<file path="config.mk">
export PLATFORM = asap7
export DESIGN_NAME = ov7670_capture
export DESIGN_NICKNAME = d
export VERILOG_FILES = /design/src/rtl/ov7670_pkg.sv /design/src/rtl/ov7670_pixel_pack.sv /design/src/rtl/ov7670_capture.sv
export SDC_FILE = /design/constraint.sdc
export NUM_CORES = 1
export LEC_CHECK = 0
export ABC_AREA = 1
export BUFFER_PORTS_ARGS = -buffer_cell BUFx2_ASAP7_75t_R
export CAP_MARGIN = 15
export CORE_ASPECT_RATIO = 0.75
export CORE_MARGIN = 2
export CORE_UTILIZATION = 55
export CORNER = TC
export CTS_BUF_LIST = BUFx16f_ASAP7_75t_R
export CTS_CLUSTER_SIZE = 16
export DETAILED_ROUTE_END_ITERATION = 7
export GPL_TIMING_DRIVEN = 0
export PLACE_DENSITY = 0.76
export SYNTH_ARGS = -nofsm -noshare
export SYNTH_HDL_FRONTEND = slang
export SYNTH_SLANG_ARGS = --single-unit
</file>
<file path="constraint.sdc">
# times in ps, capacitances in fF
create_clock -name pclk -period 860 [get_ports pclk]
set_input_delay 0 -clock pclk [delete_from_list [all_inputs] [get_ports pclk]]
set_output_delay 0 -clock pclk [all_outputs]
set_load 2 [all_outputs]
</file>
<file path="src/rtl/ov7670_pkg.sv">
// Shared encodings and default timing for the OV7670 capture front-end.
package ov7670_pkg;

    typedef enum logic [1:0] {
        IDLE       = 2'd0,
        WAIT_FRAME = 2'd1,
        WAIT_LINE  = 2'd2,
        READ       = 2'd3
    } state_t;

    localparam int H_ACTIVE_VGA  = 640;
    localparam int V_ACTIVE_VGA  = 480;
    localparam int H_ACTIVE_QVGA = 320;
    localparam int V_ACTIVE_QVGA = 240;

    // Byte phase counter width; covers up to four bytes per pixel.
    localparam int PHASE_W = 2;

endpackage

</file>
<file path="src/rtl/ov7670_pixel_pack.sv">
// Collects BPP camera bytes into one pixel word; done is combinational with the last byte.
module ov7670_pixel_pack
    import ov7670_pkg::*;
#(
    parameter int DATA_W = 8,
    parameter int BPP    = 2
) (
    input  logic                    pclk,
    input  logic                    reset,
    input  logic                    clear,
    input  logic                    shift_en,
    input  logic                    swap,
    input  logic [DATA_W-1:0]       byte_in,
    output logic [DATA_W*BPP-1:0]   word,
    output logic                    done,
    output logic [PHASE_W-1:0]      phase
);

    logic [DATA_W-1:0]  bytes_q [BPP];
    logic [DATA_W-1:0]  full    [BPP];
    logic [PHASE_W-1:0] phase_eff;

    assign phase_eff = clear ? '0 : phase;
    assign done      = shift_en && (phase_eff == PHASE_W'(BPP - 1));

    always_ff @(posedge pclk or negedge reset) begin
        if (!reset) begin
            phase <= '0;
            for (int i = 0; i < BPP; i++) bytes_q[i] <= '0;
        end else if (shift_en) begin
            for (int i = 0; i < BPP; i++) begin
                if (phase_eff == PHASE_W'(i)) bytes_q[i] <= byte_in;
            end
            phase <= done ? '0 : phase_eff + 1'b1;
        end
    end

    // The final byte bypasses the register so the pixel is ready in the same cycle.
    always_comb begin
        for (int i = 0; i < BPP; i++) full[i] = (i == BPP - 1) ? byte_in : bytes_q[i];
    end

    always_comb begin
        word = '0;
        for (int i = 0; i < BPP; i++) begin
            if (swap) word[i*DATA_W +: DATA_W]           = full[i];
            else      word[(BPP-1-i)*DATA_W +: DATA_W]   = full[i];
        end
    end

endmodule

</file>
<file path="src/rtl/ov7670_capture.sv">
// OV7670 DVP capture: byte packing, x/y tracking, frame markers and length checks.
// state      | meaning
// IDLE       | disarmed, waiting for vsync high
// WAIT_FRAME | vsync seen, waiting for its falling edge
// WAIT_LINE  | inside a frame, waiting for href
// READ       | shifting in line bytes
module ov7670_capture
    import ov7670_pkg::*;
#(
    parameter int DATA_W        = 8,
    parameter int BYTES_PER_PIX = 2,
    parameter int H_ACTIVE      = H_ACTIVE_VGA,
    parameter int V_ACTIVE      = V_ACTIVE_VGA,
    parameter int X_W           = 10,
    parameter int Y_W           = 9,
    parameter int FCNT_W        = 16
) (
    input  logic                              pclk,
    input  logic                              reset,
    input  logic [DATA_W-1:0]                 din,
    input  logic                              vsync,
    input  logic                              href,
    input  logic                              capture_en,
    input  logic                              swap_bytes,
    input  logic                              decim_en,
    output logic [DATA_W*BYTES_PER_PIX-1:0]   pix_data,
    output logic                              pix_valid,
    output logic [X_W-1:0]                    pix_x,
    output logic [Y_W-1:0]                    pix_y,
    output logic                              sof,
    output logic                              eol,
    output logic                              eof,
    output logic                              line_err,
    output logic                              frame_err,
    output logic [FCNT_W-1:0]                 frame_cnt
);

    localparam logic [X_W-1:0] X_MAX  = X_W'(H_ACTIVE);
    localparam logic [Y_W-1:0] Y_MAX  = Y_W'(V_ACTIVE);
    localparam logic [Y_W-1:0] Y_LAST = Y_W'(V_ACTIVE - 1);

    logic [DATA_W-1:0] din_q;
    logic              href_q, vsync_q, vsync_d;
    state_t            state, state_nxt;
    logic [X_W-1:0]    x, x_cur;
    logic [Y_W-1:0]    y;
    logic              decim_q, first_pix;
    logic              vsync_fall, in_frame, abort, line_end, frame_start;
    logic              shift_en, pack_clear, pack_done, emit;
    logic [PHASE_W-1:0]                 phase;
    logic [DATA_W*BYTES_PER_PIX-1:0]    pack_word;

    always_ff @(posedge pclk or negedge reset) begin
        if (!reset) begin
            din_q   <= '0;
            href_q  <= 1'b0;
            vsync_q <= 1'b0;
            vsync_d <= 1'b0;
        end else begin
            din_q   <= din;
            href_q  <= href;
            vsync_q <= vsync;
            vsync_d <= vsync_q;
        end
    end

    assign vsync_fall = vsync_d & ~vsync_q;

    always_ff @(posedge pclk or negedge reset) begin
        if (!reset) state <= IDLE;
        else        state <= state_nxt;
    end

    always_comb begin
        state_nxt = state;
        case (state)
            IDLE:       if (vsync_q) state_nxt = WAIT_FRAME;
            WAIT_FRAME: if (vsync_fall) state_nxt = capture_en ? WAIT_LINE : IDLE;
            WAIT_LINE:  if (vsync_q) state_nxt = WAIT_FRAME;
                        else if (href_q) state_nxt = READ;
            READ:       if (vsync_q) state_nxt = WAIT_FRAME;
                        else if (!href_q) state_nxt = (y == Y_LAST) ? WAIT_FRAME : WAIT_LINE;
            default:    state_nxt = IDLE;
        endcase
    end

    // vsync wins over a coincident href fall, so line_end excludes it.
    always_comb begin
        in_frame    = (state == WAIT_LINE) || (state == READ);
        abort       = in_frame && vsync_q;
        frame_start = (state == WAIT_FRAME) && vsync_fall && capture_en;
        line_end    = (state == READ) && !vsync_q && !href_q;
        shift_en    = in_frame && !vsync_q && href_q;
        pack_clear  = (state == WAIT_LINE);
        x_cur       = (state == WAIT_LINE) ? '0 : x;
        emit        = pack_done && (x_cur < X_MAX) && (!decim_q || (!x_cur[0] && !y[0]));
    end

    ov7670_pixel_pack #(
        .DATA_W (DATA_W),
        .BPP    (BYTES_PER_PIX)
    ) u_pack (
        .pclk     (pclk),
        .reset    (reset),
        .clear    (pack_clear),
        .shift_en (shift_en),
        .swap     (swap_bytes),
        .byte_in  (din_q),
        .word     (pack_word),
        .done     (pack_done),
        .phase    (phase)
    );

    always_ff @(posedge pclk or negedge reset) begin
        if (!reset) begin
            x         <= '0;
            y         <= '0;
            decim_q   <= 1'b0;
            first_pix <= 1'b0;
            pix_data  <= '0;
            pix_valid <= 1'b0;
            pix_x     <= '0;
            pix_y     <= '0;
            sof       <= 1'b0;
            eol       <= 1'b0;
            eof       <= 1'b0;
            line_err  <= 1'b0;
            frame_err <= 1'b0;
            frame_cnt <= '0;
        end else begin
            pix_valid <= 1'b0;
            sof       <= 1'b0;
            eol       <= 1'b0;
            eof       <= 1'b0;
            line_err  <= 1'b0;
            frame_err <= 1'b0;
            if (frame_start) begin
                decim_q   <= decim_en;
                y         <= '0;
                first_pix <= 1'b1;
            end
            if (shift_en) x <= (pack_done && (x_cur != X_MAX)) ? x_cur + 1'b1 : x_cur;
            if (emit) begin
                pix_valid <= 1'b1;
                pix_data  <= pack_word;
                pix_x     <= decim_q ? (x_cur >> 1) : x_cur;
                pix_y     <= decim_q ? (y >> 1) : y;
                sof       <= first_pix;
                first_pix <= 1'b0;
            end
            if (line_end) begin
                line_err <= (x != X_MAX) || (phase != '0);
                eol      <= 1'b1;
                y        <= y + 1'b1;
                if (y == Y_LAST) begin
                    eof       <= 1'b1;
                    frame_cnt <= frame_cnt + 1'b1;
                end
            end
            if (abort) frame_err <= (y < Y_MAX) && ((y != '0) || (state == READ));
        end
    end

endmodule
</file>
==> flow_metrics.env, run 1 <==
export IMPL_outcome="completed"
export IMPL_nFillCells=762
export IMPL_arrival_ps=390
export IMPL_drc_errors=0
export IMPL_port_buffers=70
export IMPL_fp_dieH_microns=14.6
export IMPL_yosysTopAreaCell="DFFASRHQNx1"
export IMPL_io_pins=72
export IMPL_post_route_cells_drive_above_1_share_pct=27.7
export IMPL_wl_microns=1530
export IMPL_ys_ff_latch=101
export IMPL_slew_headroom_pct=57.4
export IMPL_dp_slack_ps=508
export IMPL_power_share_switching_pct=38.3
export IMPL_cp_top_family="buffers and inverters"
export IMPL_postRouteAntennaNets=0
export IMPL_rows=38
export IMPL_yosysTopAreaCellShare_pct=46.7
export IMPL_cts_sinks=101
export IMPL_die_w_microns=18.1
export IMPL_grt_usage_pct=7.27
export IMPL_cpPeakStageDelay_ps=87
export IMPL_path_class="reg2reg"
export IMPL_worst_pin_slew_ps=136
export IMPL_hp_start="din[5]"
export IMPL_core_area_sq_um=144
export IMPL_grt_pass1_wl_microns=2530
export IMPL_clkSlewWorstSetupHoldPaths_ps=14
export IMPL_vias=5629
export IMPL_post_cts_resized=0
export IMPL_num_nets_final=819
export IMPL_fin_crit_sh_pct=41.9
export IMPL_whs_ps=3.17
export IMPL_globalplace_congestion=0.563
export IMPL_finalPower_mw=0.544
export IMPL_cts_tree="done"
export IMPL_startpoint_type="flop"
export IMPL_wl_per_cell_microns=1.73
export IMPL_crit_top_cell="INVx3"
export IMPL_final_cell_mix="BUFx2 (119), DFFASRHQNx1 (101), TIEHIx1 (101), INVx1 (90), NAND2x1 (82)"
export IMPL_synth_seq_area_share_pct=46.7
export IMPL_slew_viol_final=0
export IMPL_dp_cells=832
export IMPL_power_switching_mw=0.208
export IMPL_cts_root_buf="BUFx16f"
export IMPL_power_density_mw_per_mm2=5410
export IMPL_firstDrtPassIters=4
export IMPL_overflow=0
export IMPL_min_path_type="in2reg"
export IMPL_cts_buffers=9
export IMPL_tns_ps=0
export IMPL_postCtsSetupBuffers=0
export IMPL_max_freq_ghz=2.77
export IMPL_rsz0062_at_grt="no"
export IMPL_synth_area_sq_um=82.0
export IMPL_grt_max_degree=38
export IMPL_setup_viol=0
export IMPL_cp_slowest_cell="DFFASRHQNx1"
export IMPL_pwr_share_clk_pct=23.9
export IMPL_reg2reg_from="state[1]$_DFFE_PN0P_"
export IMPL_skew_ps=4.38
export IMPL_worst_setup_path_end_kind="flop"
export IMPL_initial_core_util_pct=56.9
export IMPL_layout_cells_non_filler=885
export IMPL_layout_min_cycle_time_ps=360
export IMPL_final_common_cell="BUFx2"
export IMPL_power_static_leakage_nw=72.4
export IMPL_clk_latency_ps=49
export IMPL_areaGrowthSynthToFinish_pct=22.5
export IMPL_setup_ws_ps=500
export IMPL_h_tree_depth=3
export IMPL_yosys_warnings=1
export IMPL_dp_hpwl_microns=1180
export IMPL_synth_cell_types=31
export IMPL_n_antenna_cell=0
export IMPL_drtIter0Drc=156
export IMPL_first_global_vias=5280
export IMPL_clockBufferDepth=2
export IMPL_synth_area_top_cells="DFFASRHQNx1 (47%), NAND2x1 (8.7%), OAI21x1 (7.4%)"
export IMPL_die_area_sq_um=264
export IMPL_p_comb_share_pct=42.8
export IMPL_ir_drop_uv=2700
export IMPL_p_int_mw=0.335
export IMPL_crit_path_cell_trace="INVx3 -> AND3x1 -> BUFx3 -> INVx3 -> NOR2x2 -> OAI21x1 -> INVx1 -> NAND2x1 -> XOR2x2"
export IMPL_avgViaCountPerCell=6.36
export IMPL_drv_cap=0
export IMPL_synthCells=584
export IMPL_cp_required_ps=890
export IMPL_p_seq_share_pct=33.4
export IMPL_worst_path_buf_inv=4
export IMPL_cp_startpoint="state[1]$_DFFE_PN0P_"
export IMPL_syn_avg_cell_area_sq_um=0.140
export IMPL_finalHoldViolCount=0
export IMPL_worst_path_max_fanout=8
[power groups by stage]
| stage | Combinational (mW) | Sequential (mW) | Clock (mW) |
|---|---|---|---|
| after global routing | 0.246 | 0.184 | 0.136 |
| after global placement | 0.227 | 0.183 | 0 |
| final | 0.233 | 0.181 | 0.130 |
| after floorplan | 0.185 | 0.180 | 0 |
| after CTS | 0.234 | 0.181 | 0.131 |
| after detailed placement | 0.230 | 0.183 | 0 |
[final timing paths]
check | slack (ps) | cells past startpoint | end
setup / recovery | 500 | 9 | x[3]$_DFFE_PN0P_
max in group asynchronous | 779 | 6 | u_pack.phase[0]$_DFFE_PN0P_
min in group asynchronous | 10 | 5 | pix_data[12]$_DFFE_PN0P_
hold reg to reg | 56 | 1 | pix_y[8]$_DFFE_PN0P_
setup reg to reg | 500 | 9 | x[3]$_DFFE_PN0P_
hold / removal | 3 | 4 | din_q[5]$_DFF_PN0_
[cells in the mapped netlist]
cell type,count
OAI21x1,52
AND3x1,6
AND2x2,20
XOR2x2,26
INVx3,2
DFFASRHQNx1,101
NOR3x1,2
NAND2x2,1
AND4x1,3
BUFx2,13
AND5x1,2
BUFx4f,1
INVx1,89
INVx2,5
NOR2x1,58
NAND2x1,82
OAI22x1,2
OR2x2,1
TIEHIx1,1
AO21x1,52
NOR2x2,3
AOI21x1,12
AO32x1,2
BUFx3,5
INVx5,1
BUFx6f,4
OR3x1,8
OR4x1,1
AO22x1,1
OA21x2,18
NAND3x1,10
[area by class of cell]
type                            count  area (sq um)  share of cell area [%]
Sequential cell                   101          38.3                    38.1
Multi-Input combinational cell    362          37.1                    37.0
Timing Repair Buffer              109          8.46                    8.42
Inverter                           97          4.43                    4.41
Tie cell                          101          4.42                    4.40
Clock buffer                        9          2.89                    2.87
Tap cell                           76          2.22                    2.21
Buffer                             23          2.08                    2.08
Clock inverter                      7         0.525                   0.523
[metrics by stage]
step           instance area (sq um)  utilization (%)
3_5_place_dp                    94.3             65.5
3_3_place_gp                    93.7             65.0
5_1_grt                          100             69.7
6_report                         100             69.7
4_1_cts                          100             69.7
2_1_floorplan                   86.4                -
[worst min-delay path, cell delays in order]
cell	delay, ps
BUFx2	15
BUFx2	17
BUFx2	17
BUFx2	17
[metal layers]
layer | up-vias | global-route usage (%) | wire (microns)
M4 | 65 | 2.60 | 151
M7 | - | 0 | 0
M3 | 341 | 14.4 | 733
M1 | 2159 | - | -
M6 | 0 | 0 | 0
M2 | 3060 | 17.1 | 605
M5 | 4 | 1.48 | 41
[kinds of logic (layout without fill, tap and decap cells)]
| kind of cell | after synthesis | after routing | synth area share [%] |
|---|---|---|---|
| AO/OA/AOI/OAI | 139 | 139 | 17.7 |
| XOR/XNOR | 26 | 26 | 5.09 |
| buffers and inverters | 120 | 245 | 7.95 |
| flip-flops | 101 | 101 | 46.7 |
| other | 1 | 101 | 0.0534 |
| AND/OR/NAND/NOR | 197 | 197 | 22.5 |
[sequential cells by signal (all words and copies together), names as in the netlist]
register and flops:
u_pack.bytes_q 8, line_err 1, pix_y 9, pix_x 10
first_pix 1, eof 1, decim_q 1, vsync_q 1
pix_data 16, pix_valid 1, frame_cnt 16, eol 1
y 9, frame_err 1, state 2, vsync_d 1
href_q 1, x 10, sof 1, din_q 8
u_pack.phase 2
[repair_timing]
action | CTS | global route
endpoints found under the setup margin | 0 | 0
endpoints found under the hold margin | 44 | 0
hold buffers | 37 | 0
Note: power is estimated with default switching activity, not from simulation.
==> run 2, diff against run 1 <==
- clock period: 860 -> 360 ps (I/O delays scaled with it)
==> run 2 against run 1 <==
Sequential share of layout area is 0.077 points lower; flip-flop and latch count unchanged; non-clock buffer count increased by 2; hold slack lost 0.35 ps; via count increased by 0.23%; largest cell class unchanged.
==> flow_metrics.env, run 2 (synthesis results as in run 1) <==
export IMPL_outcome="completed"
export IMPL_nFillCells=767
export IMPL_layout_min_cycle_time_ps=343
export IMPL_p_seq_share_pct=33.1
export IMPL_cts_tree="done"
export IMPL_clockBufferDepth=2
export IMPL_worst_setup_path_end_kind="flop"
export IMPL_clkSlewWorstSetupHoldPaths_ps=14
export IMPL_dp_hpwl_microns=1180
export IMPL_wl_microns=1530
export IMPL_slew_viol_final=0
export IMPL_postRouteAntennaNets=0
export IMPL_power_share_switching_pct=38.2
export IMPL_tns_ps=0
export IMPL_rows=38
export IMPL_path_class="reg2reg"
export IMPL_num_nets_final=821
export IMPL_final_cell_mix="BUFx2 (119), DFFASRHQNx1 (101), TIEHIx1 (101), INVx1 (89), NAND2x1 (82)"
export IMPL_cts_buffers=9
export IMPL_reg_largest_list="frame_cnt (16), pix_data (16)"
export IMPL_layout_cells_non_filler=887
export IMPL_final_common_cell="BUFx2"
export IMPL_worst_pin_slew_ps=137
export IMPL_rsz0062_at_grt="no"
export IMPL_cp_required_ps=390
export IMPL_grt_max_degree=38
export IMPL_drc_errors=0
export IMPL_min_path_type="in2reg"
export IMPL_worst_path_max_fanout=10
export IMPL_globalplace_congestion=0.563
export IMPL_power_static_leakage_nw=72.8
export IMPL_ir_drop_uv=6450
export IMPL_slew_headroom_pct=57.1
export IMPL_power_switching_mw=0.498
export IMPL_post_route_cells_drive_above_1_share_pct=28.0
export IMPL_setup_viol=0
export IMPL_port_buffers=70
export IMPL_fin_crit_sh_pct=95.2
export IMPL_first_global_vias=5280
export IMPL_dp_cells=832
export IMPL_drv_cap=0
export IMPL_power_density_mw_per_mm2=12900
export IMPL_h_tree_depth=3
export IMPL_fp_dieH_microns=14.6
export IMPL_pwr_share_clk_pct=23.8
export IMPL_clk_latency_ps=50
export IMPL_core_area_sq_um=144
export IMPL_io_pins=72
export IMPL_cts_sinks=101
export IMPL_initial_core_util_pct=56.9
export IMPL_drtIter0Drc=135
export IMPL_grt_pass1_wl_microns=2530
export IMPL_vias=5642
export IMPL_arrival_ps=373
export IMPL_firstDrtPassIters=3
export IMPL_seqCellArea_sq_um=38.3
export IMPL_overflow=0
export IMPL_n_antenna_cell=0
export IMPL_cts_root_buf="BUFx16f"
export IMPL_p_int_mw=0.805
export IMPL_die_w_microns=18.1
export IMPL_grt_usage_pct=7.27
export IMPL_startpoint_type="flop"
export IMPL_max_freq_ghz=2.92
export IMPL_die_area_sq_um=264
export IMPL_wl_per_cell_microns=1.72
export IMPL_avgViaCountPerCell=6.36
export IMPL_areaGrowthSynthToFinish_pct=22.8
export IMPL_p_comb_share_pct=43.1
export IMPL_finalHoldViolCount=0
export IMPL_skew_ps=4.44
export IMPL_multi_input_area_sq_um=37.1
[run 2: metrics by stage]
stage                     power, mW  instance area [sq um]  hold slack, ps  setup WS (ps)  util (%)
final                          1.30                    101            2.82           17.3      69.9
after global routing           1.36                    101            1.93           2.62      69.9
after CTS                      1.31                    100            1.17           3.40      69.7
after detailed placement      0.988                   94.3            5.51           7.66      65.5
after global placement        0.980                   93.7            5.43           7.89      65.0
after floorplan               0.873                   86.4           -21.2           35.5         -
[run 2: path summary, 6_finish.rpt]
| kind | from | end | slack (ps) | cells past startpoint |
|---|---|---|---|---|
| worst max register to register | y[0]$_DFFE_PN0P_ | frame_cnt[0]$_DFFE_PN0P_ | 17 | 7 |
| worst min-delay path | din[5] | din_q[5]$_DFF_PN0_ | 3 | 4 |
| max in group asynchronous | reset | u_pack.phase[1]$_DFFE_PN0P_ | 280 | 6 |
| worst min register to register | pix_y[8]$_DFFE_PN0P_ | pix_y[8]$_DFFE_PN0P_ | 56 | 1 |
| worst max-delay path | y[0]$_DFFE_PN0P_ | frame_cnt[0]$_DFFE_PN0P_ | 17 | 7 |
| min in group asynchronous | reset | pix_data[12]$_DFFE_PN0P_ | 10 | 5 |
[run 2: layout make-up]
| type | count | area share, % |
|---|---|---|
| Inverter | 97 | 4.43 |
| Tap cell | 76 | 2.20 |
| Timing Repair Buffer | 111 | 8.58 |
| Sequential cell | 101 | 38.0 |
| Clock inverter | 7 | 0.522 |
| Multi-Input combinational cell | 362 | 36.9 |
| Buffer | 23 | 2.07 |
| Tie cell | 101 | 4.39 |
| Clock buffer | 9 | 2.87 |
[run 2: timing repair]
item	in CTS	in global routing
setup buffers	0	2
setup endpoints to repair	0	12
endpoints found under the hold margin	44	0
hold buffers	37	0
gates resized for setup	0	2
[run 2: routing by layer]
metal  track usage [%]  up-vias  routed length, microns
M2                17.1     3075                     607
M6                   0        0                       0
M5                1.48        2                      41
M7                   0        -                       0
M1                   -     2163                       -
M4                2.60       61                     149
M3                14.4      341                     731
[run 2: worst max-delay path, cell delays in order (launching register included)]
cell and delay [ps]:
DFFASRHQNx1 80, NOR2x1 34, NAND3x1 36, NOR2x1 35, NAND2x1 31, NOR2x2 36, BUFx6f 34, XOR2x2 35
[run 2: power groups by stage]
stage               combinational, mW  sequential [mW]  clock (mW)
global route                    0.595            0.437       0.324
CTS                             0.559            0.433       0.314
floorplan                       0.442            0.431           0
detailed placement              0.550            0.438           0
finish                          0.562            0.432       0.310
global placement                0.543            0.437           0
==> run 3, diff against run 2 <==
- CORE_UTILIZATION: 55 -> 35
- PLACE_DENSITY: 0.76 -> 0.53
==> run 3 against run 2 <==
Clock-buffer cell count is the same; critical path depth is the same; cell count grew 2.6%.
==> flow_metrics.env, run 3 (synthesis results as in run 1) <==
export IMPL_startpoint_type="flop"
export IMPL_final_cell_mix="BUFx2 (123), DFFASRHQNx1 (101), TIEHIx1 (101), INVx1 (89), NAND2x1 (82)"
export IMPL_multi_input_area_sq_um=37.1
export IMPL_die_area_sq_um=374
export IMPL_m3_length_microns=823
export IMPL_final_common_cell="BUFx2"
export IMPL_wl_per_cell_microns=1.90
export IMPL_reg2reg_to="frame_cnt[0]$_DFFE_PN0P_"
export IMPL_cts_sinks=101
export IMPL_reg2reg_depth=7
export IMPL_power_share_switching_pct=38.6
export IMPL_p_comb_share_pct=43.1
export IMPL_p_seq_share_pct=32.8
export IMPL_power_switching_mw=0.507
export IMPL_areaGrowthSynthToFinish_pct=24.1
export IMPL_ir_drop_uv=4050
export IMPL_worst_path_max_fanout=10
export IMPL_arrival_ps=374
export IMPL_reg_largest_list="frame_cnt (16), pix_data (16)"
export IMPL_dp_hpwl_microns=1320
export IMPL_power_static_leakage_nw=73.4
export IMPL_overflow=0
export IMPL_clkSlewWorstSetupHoldPaths_ps=13
export IMPL_core_area_sq_um=228
export IMPL_rrSetupSlack_ps=15
export IMPL_postRouteAntennaNets=0
export IMPL_outcome="completed"
export IMPL_drv_cap=0
export IMPL_grt_usage_pct=5.64
export IMPL_tns_ps=0
export IMPL_firstDrtPassIters=3
export IMPL_n_antenna_cell=0
export IMPL_num_nets_final=824
export IMPL_h_tree_depth=3
export IMPL_final_util_pct=44.6
export IMPL_power_density_mw_per_mm2=12900
export IMPL_pwr_share_clk_pct=24.1
export IMPL_nFillCells=1198
export IMPL_setup_viol=0
export IMPL_slew_headroom_pct=69.8
export IMPL_io_pins=72
export IMPL_path_class="reg2reg"
export IMPL_globalplace_congestion=0.559
export IMPL_vias=5511
export IMPL_rows=48
export IMPL_slew_viol_final=0
export IMPL_port_buffers=70
export IMPL_m4_length_microns=95
export IMPL_drtIter0Drc=116
export IMPL_reg2reg_from="y[0]$_DFFE_PN0P_"
export IMPL_rsz0062_at_grt="no"
export IMPL_clk_latency_ps=49
export IMPL_wl_microns=1730
export IMPL_initial_core_util_pct=35.9
export IMPL_skew_ps=4.42
export IMPL_die_w_microns=21.7
export IMPL_p_int_mw=0.806
export IMPL_first_global_vias=5272
export IMPL_worst_setup_path_end_kind="flop"
export IMPL_grt_pass1_wl_microns=2760
export IMPL_grt_max_degree=43
export IMPL_seqCellArea_sq_um=38.3
export IMPL_clockBufferDepth=2
export IMPL_min_path_type="in2async"
export IMPL_post_route_cells_drive_above_1_share_pct=28.3
export IMPL_layout_min_cycle_time_ps=345
export IMPL_m2_length_microns=763
export IMPL_max_freq_ghz=2.90
export IMPL_cts_root_buf="BUFx16f"
export IMPL_fin_crit_sh_pct=95.8
export IMPL_fp_dieH_microns=17.3
export IMPL_finalHoldViolCount=0
export IMPL_avgViaCountPerCell=6.06
export IMPL_cts_buffers=9
export IMPL_cp_required_ps=390
export IMPL_worst_pin_slew_ps=96.7
export IMPL_drc_errors=0
export IMPL_cts_tree="done"
[run 3: worst max-delay path by stage]
| stage | endpoint | cells past startpoint | startpoint | slack (ps) |
|---|---|---|---|---|
| 2_1_floorplan | x[3]$_DFFE_PN0P_ | 9 | state[1]$_DFFE_PN0P_ | 36 |
| 3_3_place_gp | x[7]$_DFFE_PN0P_ | 9 | state[1]$_DFFE_PN0P_ | 3 |
| 3_5_place_dp | x[7]$_DFFE_PN0P_ | 9 | state[1]$_DFFE_PN0P_ | 1 |
| 4_1_cts | frame_cnt[13]$_DFFE_PN0P_ | 8 | y[0]$_DFFE_PN0P_ | 9 |
| 5_1_grt | frame_cnt[14]$_DFFE_PN0P_ | 8 | y[0]$_DFFE_PN0P_ | 3 |
| 6_report | frame_cnt[0]$_DFFE_PN0P_ | 7 | y[0]$_DFFE_PN0P_ | 15 |
[run 3: timing repair]
| action | CTS | global route |
|---|---|---|
| setup buffers | 1 | 0 |
| resized for setup | 0 | 1 |
| hold buffers | 41 | 0 |
| hold endpoints to repair | 33 | 0 |
| endpoints found under the setup margin | 5 | 5 |
[run 3: cell type report]
| cell class | count | area share [%] |
|---|---|---|
| tie cells | 101 | 4.34 |
| well taps | 96 | 2.75 |
| multi-input cells | 362 | 36.5 |
| repair buffers | 114 | 8.97 |
| inverters | 97 | 4.37 |
| clock inverters | 7 | 0.530 |
| flip-flops and latches | 101 | 37.6 |
| plain buffers | 23 | 2.05 |
| clock buffers | 9 | 2.84 |
[run 3: critical path, stage by stage (launching register included)]
cell         delay, ps
DFFASRHQNx1         79
NOR2x1              34
NAND3x1             36
NOR2x1              35
NAND2x1             31
NOR2x2              37
BUFx6f              35
XOR2x2              35
[run 3: power groups by stage]
stage	Clock (mW)	Combinational [mW]	Sequential, mW
after floorplan	0	0.442	0.431
after global placement	0	0.550	0.439
after detailed placement	0	0.557	0.439
after CTS	0.323	0.574	0.431
after global routing	0.330	0.602	0.436
final	0.316	0.567	0.431
[run 3: per-stage QoR]
stage	hold slack [ps]	total power [mW]	std cells	setup WS [ps]	instance area, sq um
floorplan	-21.2	0.873	684	35.5	86.4
global placement	5.44	0.989	850	2.63	94.3
detailed placement	5.55	0.995	852	1.20	95.1
CTS	0.955	1.33	910	8.72	102
global route	2.96	1.37	910	2.78	102
finish	0.272	1.31	910	15.3	102
[run 3: routing by layer]
| layer | GRT usage (%) | part of all wire (%) | up-vias |
|---|---|---|---|
| M6 | 0 | 0 | 0 |
| M4 | 1.70 | 5.5 | 65 |
| M5 | 1.38 | 2.8 | 0 |
| M3 | 10.8 | 48 | 194 |
| M1 | - | - | 2169 |
| M2 | 13.5 | 44 | 3083 |
| M7 | 0 | 0 | - |
